**src/rtl/apb_ssp_pkg.sv**
```systemverilog
// Shared definitions for the APB initiator bridge: FSM encoding, default
// bus widths and register offsets of the peripherals it talks to.
package apb_ssp_pkg;

    localparam int DEF_ADDR_W = 32;
    localparam int DEF_DATA_W = 32;

    localparam logic [7:0] GPO_OFS  = 8'h00;
    localparam logic [7:0] GPI_OFS  = 8'h04;
    localparam logic [7:0] GPID_OFS = 8'h0C;

    typedef enum logic [1:0] {
        ST_IDLE   = 2'd0,
        ST_SETUP  = 2'd1,
        ST_ACCESS = 2'd2,
        ST_RESP   = 2'd3
    } apb_state_e;

    // Width of a counter that must hold 0..cycles; never narrower than 1 bit.
    function automatic int tmo_cnt_w(input int cycles);
        return (cycles < 1) ? 1 : $clog2(cycles + 1);
    endfunction

endpackage

```
**src/rtl/apb_master_ssp.sv**
```systemverilog
// APB initiator bridge: turns one valid/ready command into a single APB
// transfer and returns read data or a timeout error on a valid/ready response.
module apb_master_ssp
    import apb_ssp_pkg::*;
#(
    parameter int ADDR_W         = DEF_ADDR_W,
    parameter int DATA_W         = DEF_DATA_W,
    parameter int TIMEOUT_CYCLES = 256
) (
    input  logic                  clock,
    input  logic                  rst_n,

    // Handshakes: a beat transfers on the rising edge where valid and ready
    // are both high; the sender holds its payload stable while valid is high.
    input  logic                  cmd_valid,
    output logic                  cmd_ready,
    input  logic                  cmd_write,
    input  logic [ADDR_W-1:0]     cmd_addr,
    input  logic [DATA_W-1:0]     cmd_wdata,
    input  logic [DATA_W/8-1:0]   cmd_strb,

    output logic                  rsp_valid,
    input  logic                  rsp_ready,
    output logic [DATA_W-1:0]     rsp_rdata,
    output logic                  rsp_err,

    output logic [ADDR_W-1:0]     apb_addr,
    output logic                  apb_sel,
    output logic                  apb_write,
    output logic                  apb_ena,
    output logic [DATA_W-1:0]     apb_wdata,
    output logic [DATA_W/8-1:0]   apb_pstb,
    input  logic [DATA_W-1:0]     apb_rdata,
    input  logic                  apb_rready
);

    localparam int STRB_W = DATA_W / 8;
    localparam int CNT_W  = tmo_cnt_w(TIMEOUT_CYCLES);
    localparam bit TMO_EN = (TIMEOUT_CYCLES != 0);
    localparam logic [CNT_W-1:0] CNT_LAST =
        TMO_EN ? CNT_W'(TIMEOUT_CYCLES - 1) : '0;

    apb_state_e           state_q, state_d;
    logic [ADDR_W-1:0]    addr_q,  addr_d;
    logic                 write_q, write_d;
    logic [DATA_W-1:0]    wdata_q, wdata_d;
    logic [STRB_W-1:0]    pstb_q,  pstb_d;
    logic [DATA_W-1:0]    rdata_q, rdata_d;
    logic                 err_q,   err_d;
    logic [CNT_W-1:0]     cnt_q,   cnt_d;

    always_ff @(posedge clock or negedge rst_n) begin
        if (!rst_n) begin
            state_q <= ST_IDLE;
            addr_q  <= '0;
            write_q <= 1'b0;
            wdata_q <= '0;
            pstb_q  <= '0;
            rdata_q <= '0;
            err_q   <= 1'b0;
            cnt_q   <= '0;
        end else begin
            state_q <= state_d;
            addr_q  <= addr_d;
            write_q <= write_d;
            wdata_q <= wdata_d;
            pstb_q  <= pstb_d;
            rdata_q <= rdata_d;
            err_q   <= err_d;
            cnt_q   <= cnt_d;
        end
    end

    always_comb begin
        state_d = state_q;
        addr_d  = addr_q;
        write_d = write_q;
        wdata_d = wdata_q;
        pstb_d  = pstb_q;
        rdata_d = rdata_q;
        err_d   = err_q;
        cnt_d   = cnt_q;

        case (state_q)
            ST_IDLE: begin
                if (cmd_valid) begin
                    addr_d  = cmd_addr;
                    write_d = cmd_write;
                    wdata_d = cmd_wdata;
                    pstb_d  = cmd_write ? cmd_strb : '0;
                    cnt_d   = '0;
                    state_d = ST_SETUP;
                end
            end
            ST_SETUP: begin
                state_d = ST_ACCESS;
            end
            ST_ACCESS: begin
                // Completion is tested first so a ready on the last allowed cycle still succeeds.
                if (apb_rready) begin
                    rdata_d = write_q ? '0 : apb_rdata;
                    err_d   = 1'b0;
                    state_d = ST_RESP;
                end else if (TMO_EN && (cnt_q == CNT_LAST)) begin
                    rdata_d = '0;
                    err_d   = 1'b1;
                    state_d = ST_RESP;
                end else if (TMO_EN) begin
                    cnt_d = cnt_q + CNT_W'(1);
                end
            end
            ST_RESP: begin
                if (rsp_ready) begin
                    state_d = ST_IDLE;
                end
            end
            default: begin
                state_d = ST_IDLE;
            end
        endcase
    end

    // Handshake and APB phase strobes are pure state decodes, so an
    // asynchronous reset clears them in the same instant as the state.
    assign cmd_ready = (state_q == ST_IDLE);
    assign rsp_valid = (state_q == ST_RESP);
    assign apb_sel   = (state_q == ST_SETUP) || (state_q == ST_ACCESS);
    assign apb_ena   = (state_q == ST_ACCESS);

    assign apb_addr  = addr_q;
    assign apb_write = write_q;
    assign apb_wdata = wdata_q;
    assign apb_pstb  = pstb_q;
    assign rsp_rdata = rdata_q;
    assign rsp_err   = err_q;

endmodule

```
**config.mk**
```make
export PLATFORM = asap7
export DESIGN_NAME = apb_master_ssp
export DESIGN_NICKNAME = d
export VERILOG_FILES = /design/src/rtl/apb_ssp_pkg.sv /design/src/rtl/apb_master_ssp.sv
export SDC_FILE = /design/constraint.sdc
export NUM_CORES = 1
export LEC_CHECK = 0
export ABC_AREA = 1
export BUFFER_PORTS_ARGS = -buffer_cell BUFx2_ASAP7_75t_R
export CORE_MARGIN = 2
export CORE_UTILIZATION = 35
export CORNER = WC
export DETAILED_ROUTE_END_ITERATION = 7
export PLACE_DENSITY = 0.66
export SYNTH_ARGS = -nofsm -noshare
export SYNTH_HDL_FRONTEND = slang
export SYNTH_SLANG_ARGS = --single-unit
```
**constraint.sdc**
```tcl
# times in ps, capacitances in fF
create_clock -name clock -period 390 [get_ports clock]
set_clock_uncertainty 10 [all_clocks]
set_input_delay 58.5 -clock clock [delete_from_list [all_inputs] [get_ports clock]]
set_output_delay 58.5 -clock clock [all_outputs]
set_load 5 [all_outputs]
```
## Word-level counts from Yosys, hierarchy flattened

Cells that the tools add are included.

- Register bits: 113
- Input port bits: 106
- Output and inout port bits: 106
- Logic and storage cells: 41

- Add/sub/neg operators: 1
- Equal/unequal tests: 9
- Multiplexer cells: 15
- Reduce and logical (&&, ||, !) cells: 8

Operator list:

| cell | number |
|---|---|
| 32-bit two-way mux | 3 |
| 9-bit two-way mux | 3 |
| 9-bit case mux with 2 select lines | 1 |
| 9-bit by 1-bit adder with 9-bit output (second input constant) | 1 |
| 9-bit by 8-bit == test with 1-bit output (second input constant) | 1 |
| 2-bit two-way mux | 4 |
| 2-bit case mux with 4 select lines | 1 |
| 2-bit inequality test (second input constant) | 3 |
| 2-bit == test (second input constant) | 2 |
| 4-bit two-way mux | 1 |
| 2-bit AND reduction | 2 |
| 4-bit AND reduction | 1 |
| 2-bit nonzero test | 2 |
| 3-bit by 1-bit inequality test with 1-bit output (second input constant) | 1 |
| 3-bit AND reduction | 1 |
| 2-bit by 1-bit == test with 1-bit output (second input constant) | 1 |
| 2-bit logical NOT | 1 |
| 1-bit two-way mux | 2 |
| 2-bit by 1-bit inequality test with 1-bit output (second input constant) | 1 |
| 1-bit logical OR | 1 |

## Longest topological paths before layout

Gate-level depths: netlist (run 1).

- Depth in word-level cells: 4
- Gate-level depth with buffers: 8
- Mapped depth without buffers: 7

## Worst setup path after synthesis (run 1)

No wires, ideal clock.

- Path kind: register to register
- From: register cnt_q[0]
- To: register rdata_q[10], in the netlist rsp_rdata[10]
- Setup time: 38.5 ps
- Data arrival time: 374.5 ps
- Required time: 341.5 ps
- Slack: -33.0 ps
- Cell stages (with the launch flop): 8
- Buffers on the path: 1
- Period minus slack after synthesis: 423.0 ps
- Cells stage by stage: DFFASRHQNx1 NOR2x2 NAND2x2 NOR2x2 NAND2x2 AOI21x1 BUFx6f OAI21x1

- Longest elaborated chain between the ends: 3

Ends and longest elaborated chain:

| element | line | text |
|---|---|---|
| start: declaration | apb_master_ssp.sv:50 | `logic [CNT_W-1:0] cnt_q, cnt_d;` |
| start signal: assignment | apb_master_ssp.sv:70 | `cnt_q <= cnt_d;` |
| 9-bit by 8-bit == test with 1-bit output | apb_master_ssp.sv:104 | `end else if (TMO_EN && (cnt_q == CNT_LAST)) begin` |
| 2-bit nonzero test (no source line) | n/a |  |
| 2-bit AND reduction (no source line) | n/a |  |
| end signal: assignment | apb_master_ssp.sv:68 | `rdata_q <= rdata_d;` |
| end: declaration | apb_master_ssp.sv:48 | `logic [DATA_W-1:0] rdata_q, rdata_d;` |

Every way passes these cells.
A chain may end at the register's enable or synchronous reset.

## Final worst setup path (run 1)

- From: register state_q[1]
- To: output port apb_sel

- Longest elaborated chain between the ends: 2
- Elaborated cells on any way between the ends: 3
- Classes of those cells: eq/ne (2); reduce/logical (1)

Ends and longest elaborated chain:

| element | line | text |
|---|---|---|
| start: declaration | apb_master_ssp.sv:43 | `apb_state_e state_q, state_d;` |
| start signal: assignment | apb_master_ssp.sv:63 | `state_q <= state_d;` |
| 2-bit by 1-bit == test with 1-bit output / 2-bit == test (equally long branches) | apb_master_ssp.sv:127 | `assign apb_sel = (state_q == ST_SETUP) \|\| (state_q == ST_ACCESS);` |
| 1-bit logical OR * | apb_master_ssp.sv:127 |  |
| end: declaration | apb_master_ssp.sv:28 | `output logic apb_sel,` |

Mark *: on every way between the ends. The rest lies on a longest branch, timed or not.

==> results of run 1 <==
[layout make-up]
cell class                 count  share of cell area, %
inverter                     150                   5.31
tap                          110                   2.54
clock inverter                10                  0.692
tie                          113                   3.91
timing repair buffer         471                   29.0
clock buffer                  22                   3.37
multi-input combinational    269                   21.3
sequential                   113                   33.9
[timing repair]
action | 4_1_cts | 5_1_grt
hold buffers | 205 | 1
hold endpoints to repair | 146 | 1
pin swaps | 1 | 3
setup buffers | 6 | 8
gates cloned | 0 | 1
endpoints found under the setup margin | 5 | 67
[logic make-up (layout without fill, tap and decap cells)]
| logic type | Yosys count | in the layout | synth area share, % |
|---|---|---|---|
| AND/OR/NAND/NOR | 138 | 138 | 16.9 |
| flip-flops | 113 | 113 | 54.3 |
| XOR/XNOR | 2 | 2 | 0.407 |
| other | 1 | 113 | 0.0555 |
| AO/OA/AOI/OAI | 129 | 129 | 16.8 |
| buffers and inverters | 179 | 653 | 11.6 |
[worst paths after layout]
check | start | end | slack [ps] | depth (start not counted)
worst min-delay path | cmd_wdata[2] | apb_wdata[2] | 9 | 4
min in group asynchronous | rst_n | rsp_rdata[2] | 12 | 4
worst max register to register | state_q[0] | apb_addr[31] | -3 | 5
worst max-delay path | state_q[1] | apb_sel | -33 | 4
max in group asynchronous | rst_n | apb_addr[23] | 295 | 4
worst min register to register | rsp_rdata[17] | rsp_rdata[17] | 71 | 1
[critical path, delay by kind of cell (launching register included)]
| family | cells | cell delay (ps) |
|---|---|---|
| DFF | 1 | 101 |
| xor gates and xnor gates | 1 | 48 |
| buffers and inverters | 3 | 82 |
[through the flow]
stage | instance area [sq um] | hold slack (ps)
final | 126 | 9.31
after global routing | 126 | 1.37
after CTS | 125 | 0.167
after detailed placement | 104 | 71.9
after global placement | 104 | 71.2
after floorplan | 83.8 | 20.3
[layer usage]
| metal | vias to the layer above | track usage, % | routed length, um |
|---|---|---|---|
| M2 | 3613 | 15.4 | 774 |
| M5 | 0 | 2.79 | 131 |
| M4 | 128 | 3.23 | 235 |
| M1 | 2760 | - | - |
| M3 | 477 | 14.1 | 1010 |
| M7 | - | 0 | 0 |
| M6 | 0 | 0 | 0 |
[cell usage in the layout, fill, tap and decap left out, types with 7 or more instances in the layout]
master         n
BUFx6f        12
OAI21x1       49
AOI21x1        8
NAND2x1       13
BUFx10        21
INVx1        143
DFFASRHQNx1  113
NOR2x1        69
OR4x1         32
BUFx3          7
BUFx2        442
AO21x1        66
TIEHIx1      113
[sequential cells by signal, indices dropped and copies added, names as in the netlist]
| name | cells |
|---|---|
| state_q | 2 |
| rsp_err | 1 |
| cnt_q | 9 |
| apb_addr | 32 |
| apb_wdata | 32 |
| rsp_rdata | 32 |
| apb_pstb | 4 |
| apb_write | 1 |
[Yosys cell counts, drive strengths merged, types with 3 or more instances]
cell type  number  area [sq um]
NAND3           3         0.481
AOI21           8         0.933
AND3            7         0.612
NOR2           74          6.71
BUF            29          2.51
AO21           66          5.77
NAND2          17          1.72
AO22            4         0.525
OAI21          49          5.72
AND2            3         0.262
INV           150          6.65
OR4            32          3.27
DFFASRHQN     113          42.8
[power by group through the flow]
stage | clock [mW] | sequential (mW) | combinational, mW
2_1_floorplan | 0 | 0.515 | 0.586
3_3_place_gp | 0 | 0.524 | 0.797
3_5_place_dp | 0 | 0.526 | 0.800
4_1_cts | 0.311 | 0.520 | 0.858
5_1_grt | 0.321 | 0.529 | 0.916
6_report | 0.306 | 0.521 | 0.874
==> PnR_summary.wiki, run 1 <==
{| class="wikitable"
! Metric !! Value
|-
| Run status || finished, violations left
|-
| Violated checks || negative setup slack
|-
| Maximum number of pins on one net before global-route repair || 45
|-
| Highest achievable clock rate || approximately 2400 MHz
|-
| Worst Tran Pin Value || roughly 130 ps
|-
| Final critical delay including setup and external delays || 423 ps
|-
| Number of design rule violations left after detail routing || 0
|-
| Arrival time reported for the critical path endpoint || 354 ps
|-
| Starting Density || between 30% and 40%
|-
| Final core utilization || 56.9%
|-
| Final slew viol count || 0
|-
| Global-route wire length before repair || approximately 3400 um
|-
| Part of the Yosys area used for sequential elements || a little over half
|-
| Endpoints failing setup || 12
|-
| H-tree lvl count || 4
|-
| Last weighted congestion value of the routability-driven placer || 0.535
|-
| Standard cell with the maximum stage delay on the critical path || DFFASRHQNx1
|-
| Number of cells produced by synthesis || around 560
|-
| Detail-routed via count per cell || around 5.5
|-
| Clk network pwr share || between 10% and 20%
|-
| Number of iterations in the first detailed-routing pass || 3
|-
| Total routing resource utilization after global routing || under 10%
|-
| Mean cell area of the mapped netlist || ~0.14 sq um
|-
| Synth Register Bits || approximately 110
|-
| Latest clock arrival within the worst-skew pair || ~120 ps
|-
| Die ar. || around 360 sq um
|-
| Sequence of cells on the critical path || BUFx3, XNOR2x2, INVx2, BUFx6f
|-
| Wire length reported by the detailed router || about 2200 um
|-
| Final cell count without fillers || 1,258
|-
| # placed instances || around 1,000
|-
| Synthesis warning total || 1
|-
| Synth-to-Final Area Change || 60.3%
|-
| Type of the setup path with the least slack || reg2out
|-
| Number of clock sinks || roughly 110
|-
| NumNets Final || 1,241
|-
| Switching share of power || between 40% and 50%
|-
| HPWL after detailed placement || 1550 um
|-
| TritonCTS clock tree || done
|-
| Worst-case setup slack after placement || between 15 and 20 ps
|-
| Worst slew slack as a fraction of its limit || around 60%
|-
| Netlist area before placement || between 70 and 80 sq um
|-
| Share of synthesized registers carrying an async set or reset || 100%
|-
| Aggregate global routing overflow || 0
|-
| Fill count || 1,119
|-
| Worst Path Required || around 320 ps
|-
| Internal power summed over all cells || 0.981 mW
|-
| Minimum setup slack in the final design || -32.8 ps
|-
| Endpoints failing hold || 0
|-
| Die Span Y || 19.0 um
|-
| Power density over the cells || 13,500 nW/um^2
|-
| Count of antenna diodes in the layout || 0
|-
| Sequential cell area || 42.8 sq um
|-
| Number of distinct library cell variants in the gate-level netlist after synthesis || 27
|-
| Clock transition time at the flip-flop clock pins of the worst setup and hold paths || roughly 22 ps
|-
| Tightest Hold Check Type || in2reg
|-
| Vias in the first global route || around 6,600
|-
| Ports || 212
|-
| Endpoint type of the worst setup path || output port
|-
| Core box area || roughly 220 sq um
|-
| Number of core rows || 55
|-
| Count of port buffers added during placement || between 200 and 250
|-
| Setup repair after global routing missed its margin || true
|-
| Primary flip-flop cell chosen by synthesis mapping || DFFASRHQNx1
|-
| Number of buffers inserted during clock tree synthesis || 17
|-
| Multi-input combinational cell area || around 27 sq um
|-
| Register share of total power || between 30 and 40%
|-
| Worst Path Max Fanout || 3
|-
| Die span in x || around 19 um
|-
| LEAKAGE || ~1300 nW
|-
| Maximum VDD drop || between 4 and 5 mV
|-
| Clk Tree Root Cell || BUFx4
|-
| CP Launch Type || flop
|-
| Via total after detailed routing || between 6,000 and 7,000
|-
| Slowest Stage Delay on Critical Path || 101 ps
|-
| Final setup TNS || -124 ps
|-
| Number of nets with antenna violations after detailed routing || 0
|-
| Logic pwr share || between 50% and 60%
|-
| Total power consumption of the routed design || approximately 1.7 mW
|-
| Period Utilization, post-route || 108%
|-
| Layout cell share with drive strength beyond 1 || between 40% and 50%
|-
| Maxcap violations || 0
|-
| Routed length per placed instance || 1.71 um
|-
| Buffer levels on the longest clock path || 2
|-
| Net switching power figure || between 0.7 and 0.8 mW
|-
| Detailed router's first-iteration violation count || 83
|}
Note: power is estimated with default switching activity, not from simulation.
==> inputs of run 2 (changes only) <==
--- a/config.mk
+++ b/config.mk
@@ -11,7 +11,7 @@
 export CORE_UTILIZATION = 35
 export CORNER = WC
 export DETAILED_ROUTE_END_ITERATION = 7
-export PLACE_DENSITY = 0.66
+export PLACE_DENSITY = 0.64
 export SYNTH_ARGS = -nofsm -noshare
 export SYNTH_HDL_FRONTEND = slang
 export SYNTH_SLANG_ARGS = --single-unit
==> constraint.sdc (replaced) <==
# times in ps, capacitances in fF
create_clock -name clock -period 406 [get_ports clock]
set_clock_uncertainty 10 [all_clocks]
set_input_delay 60.9 -clock clock [delete_from_list [all_inputs] [get_ports clock]]
set_output_delay 60.9 -clock clock [all_outputs]
set_load 5 [all_outputs]
==> run 2 against run 1 <==
  * The flow still finishes with violations (negative setup slack)
  * Non-clock buffer count down 5
  * Die area unchanged
  * Design area down 0.57%
  * Hold slack worse by 3.6 ps
==> PnR_summary.wiki, run 2 (synthesis results as in run 1) <==
{| class="wikitable"
! Metric !! Value
|-
| Endpoint type of the worst setup path || output port
|-
| Via total after detailed routing || 6,976 (-0.029%)
|-
| Final setup TNS || -80.0 ps (+43.8 ps)
|-
| Global-route wire length before repair || 3440 um (+0.32%)
|-
| Highest achievable clock rate || about 2300 MHz
|-
| Count of antenna diodes in the layout || 0 (unchanged)
|-
| Arrival time reported for the critical path endpoint || 358 ps (+4 ps)
|-
| Wire length reported by the detailed router || 2210 um (+2.8%)
|-
| Standard cell with the maximum stage delay on the critical path || DFFASRHQNx1
|-
| Maximum VDD drop || 3.97 mV (-4.2%)
|-
| Number of clock sinks || 113 (unchanged)
|-
| Reg-to-reg critical path startpoint || state_q[1]
|-
| Commonest non-fill, non-tap cells in the layout || BUFx2, INVx1, DFFASRHQNx1, TIEHIx1, NOR2x1
|-
| Kind of cell adding the most delay to the critical path || buffers and inverters
|-
| Clk Tree Root Cell || BUFx4
|-
| Detail-routed via count per cell || 5.57 (+0.37%)
|-
| Minimum setup slack in the final design || -23.4 ps (+9.39 ps)
|-
| NumNets Final || 1,236 (-0.40%)
|-
| Latest clock arrival within the worst-skew pair || 121 ps (about the same)
|-
| Ports || 212 (unchanged)
|-
| Endpoints failing hold || 0 (unchanged)
|-
| Minimum setup slack among reg-to-reg paths || -3 ps (about the same)
|-
| Worst Hold End || rsp_rdata[0]
|-
| LEAKAGE || 1270 nW (-3.0%)
|-
| Worst slew slack as a fraction of its limit || 50.3% (-9.8 points)
|-
| Worst-case setup slack after placement || 3.22 ps (-12.9 ps)
|-
| Core box area || 222 sq um (unchanged)
|-
| Summed area of non-filler cells in the final layout || 126 sq um (-0.57%)
|-
| Total power consumption of the routed design || 1.64 mW (-3.7%)
|-
| Buf+Inv Stages, Crit Path || 4 (+1)
|-
| Fill count || 1,150 (+2.8%)
|-
| # placed instances || 999 (-0.70%)
|-
| Worst Path Max Fanout || 7 (+4)
|-
| Slowest Stage Delay on Critical Path || 105 ps (+4 ps)
|-
| Number of cells on the worst reg-to-reg path || 5 (unchanged)
|-
| Buffer levels on the longest clock path || 2 (unchanged)
|-
| Hold Crit Depth || 5 (+1)
|-
| Final slew viol count || 0 (unchanged)
|-
| Run status || finished, violations left
|-
| Worst Path Required || 335 ps (+14 ps)
|-
| Clock transition time at the flip-flop clock pins of the worst setup and hold paths || 23 ps (about the same)
|-
| Count of port buffers added during placement || 211 (unchanged)
|-
| Number of core rows || 55 (unchanged)
|-
| Endpoints failing setup || 5 (-7)
|-
| Layout cell share with drive strength beyond 1 || 45.4% (-0.41 points)
|-
| Violated checks || negative setup slack
|-
| Aggregate global routing overflow || 0 (unchanged)
|-
| CP Launch Type || flop
|-
| Multi-input combinational cell area || 27.0 sq um (about the same)
|-
| Detailed router's first-iteration violation count || 168 (+100%)
|-
| Sequential cell area || 42.8 sq um (unchanged)
|-
| Number of design rule violations left after detail routing || 0 (unchanged)
|-
| Number of buffers inserted during clock tree synthesis || 17 (unchanged)
|-
| H-tree lvl count || 4 (unchanged)
|-
| Synth-to-Final Area Change || 59.4%
|-
| R2R Path End || apb_wdata[1]
|-
| Period Utilization, post-route || 106%
|-
| Vias in the first global route || 6,677 (+0.89%)
|-
| Die span in x || 19.0 um (unchanged)
|-
| Die ar. || 361 sq um (unchanged)
|-
| Type of the setup path with the least slack || reg2out
|-
| Last weighted congestion value of the routability-driven placer || 0.538 (+0.54%)
|-
| Final cell count without fillers || 1,253 (-0.40%)
|-
| Hold slack final || 5.68 ps (-3.63 ps)
|-
| Routed length per placed instance || 1.76 um (+3.2%)
|-
| TritonCTS clock tree || done
|-
| Final critical delay including setup and external delays || about 430 ps
|-
| Number of iterations in the first detailed-routing pass || 4 (+1)
|-
| HPWL after detailed placement || 1550 um (-0.15%)
|-
| Maximum number of pins on one net before global-route repair || 73 (+62%)
|-
| Worst Tran Pin Value || 159 ps (+31.4 ps)
|-
| Most common cell after layout, fill and taps aside || BUFx2
|-
| Sequence of cells on the critical path || BUFx3, INVx3, NOR2x2, BUFx6f, BUFx12f
|-
| Power density over the cells || 13,000 nW/um^2 (-3.2%)
|-
| Number of nets with antenna violations after detailed routing || 0 (unchanged)
|-
| Maxcap violations || 0 (unchanged)
|-
| Source of the worst hold timing path || apb_rdata[0]
|-
| Final core utilization || 56.6% (-0.32 points)
|-
| Setup repair after global routing missed its margin || true
|-
| Total routing resource utilization after global routing || 7.30% (+0.074 points)
|-
| Die Span Y || 19.0 um (unchanged)
|-
| Tightest Hold Check Type || in2reg
|-
| Starting Density || 35.5% (unchanged)
|-
| Total placed instance area || 103 sq um (-0.62%)
|}
run 2: worst max-delay path by stage:
stage | from | to | slack, ps | cells past startpoint
global placement | state_q[1] | apb_wdata[24] | 14 | 4
detailed placement | state_q[1] | apb_wdata[24] | 3 | 4
global route | state_q[0] | apb_ena | -39 | 5
finish | state_q[0] | apb_ena | -23 | 5
CTS | state_q[0] | apb_sel | -31 | 4
floorplan | cnt_q[0] | rsp_rdata[10] | -15 | 7
run 2: power breakdown:
| part | internal (mW) | switching, mW | leakage, nW |
|---|---|---|---|
| Combinational | 0.350 | 0.499 | 919 |
| Clock | 0.166 | 0.122 | 98.7 |
| Sequential | 0.417 | 0.0828 | 256 |
| Total | 0.933 | 0.703 | 1270 |
run 2: final cells by class:
| type | count | area share, % |
|---|---|---|
| Tie cell | 113 | 3.93 |
| Sequential cell | 113 | 34.1 |
| Tap cell | 110 | 2.55 |
| Multi-Input combinational cell | 269 | 21.4 |
| Timing Repair Buffer | 466 | 28.5 |
| Clock buffer | 19 | 3.00 |
| Inverter | 150 | 5.34 |
| Clock inverter | 13 | 1.15 |
run 2: worst min-delay path: stages:
cell and delay (ps):
BUFx2 24, BUFx2 27, INVx1 10, OR4x1 25, OAI21x1 12
run 2: routing by layer:
layer	wire, um	global-route usage, %	part of all wire, %	vias to the layer above
M2	801	15.9	36	3624
M6	0	0	0	0
M5	126	2.75	5.7	0
M7	0	0	0	-
M3	1010	13.8	46	476
M4	269	3.46	12	126
M1	-	-	-	2750
run 2: repair_timing:
action	CTS	global route
hold endpoints to repair	145	2
hold buffers	203	2
pin swaps	1	1
gates cloned	0	1
setup buffers	7	9
setup endpoints to repair	14	76
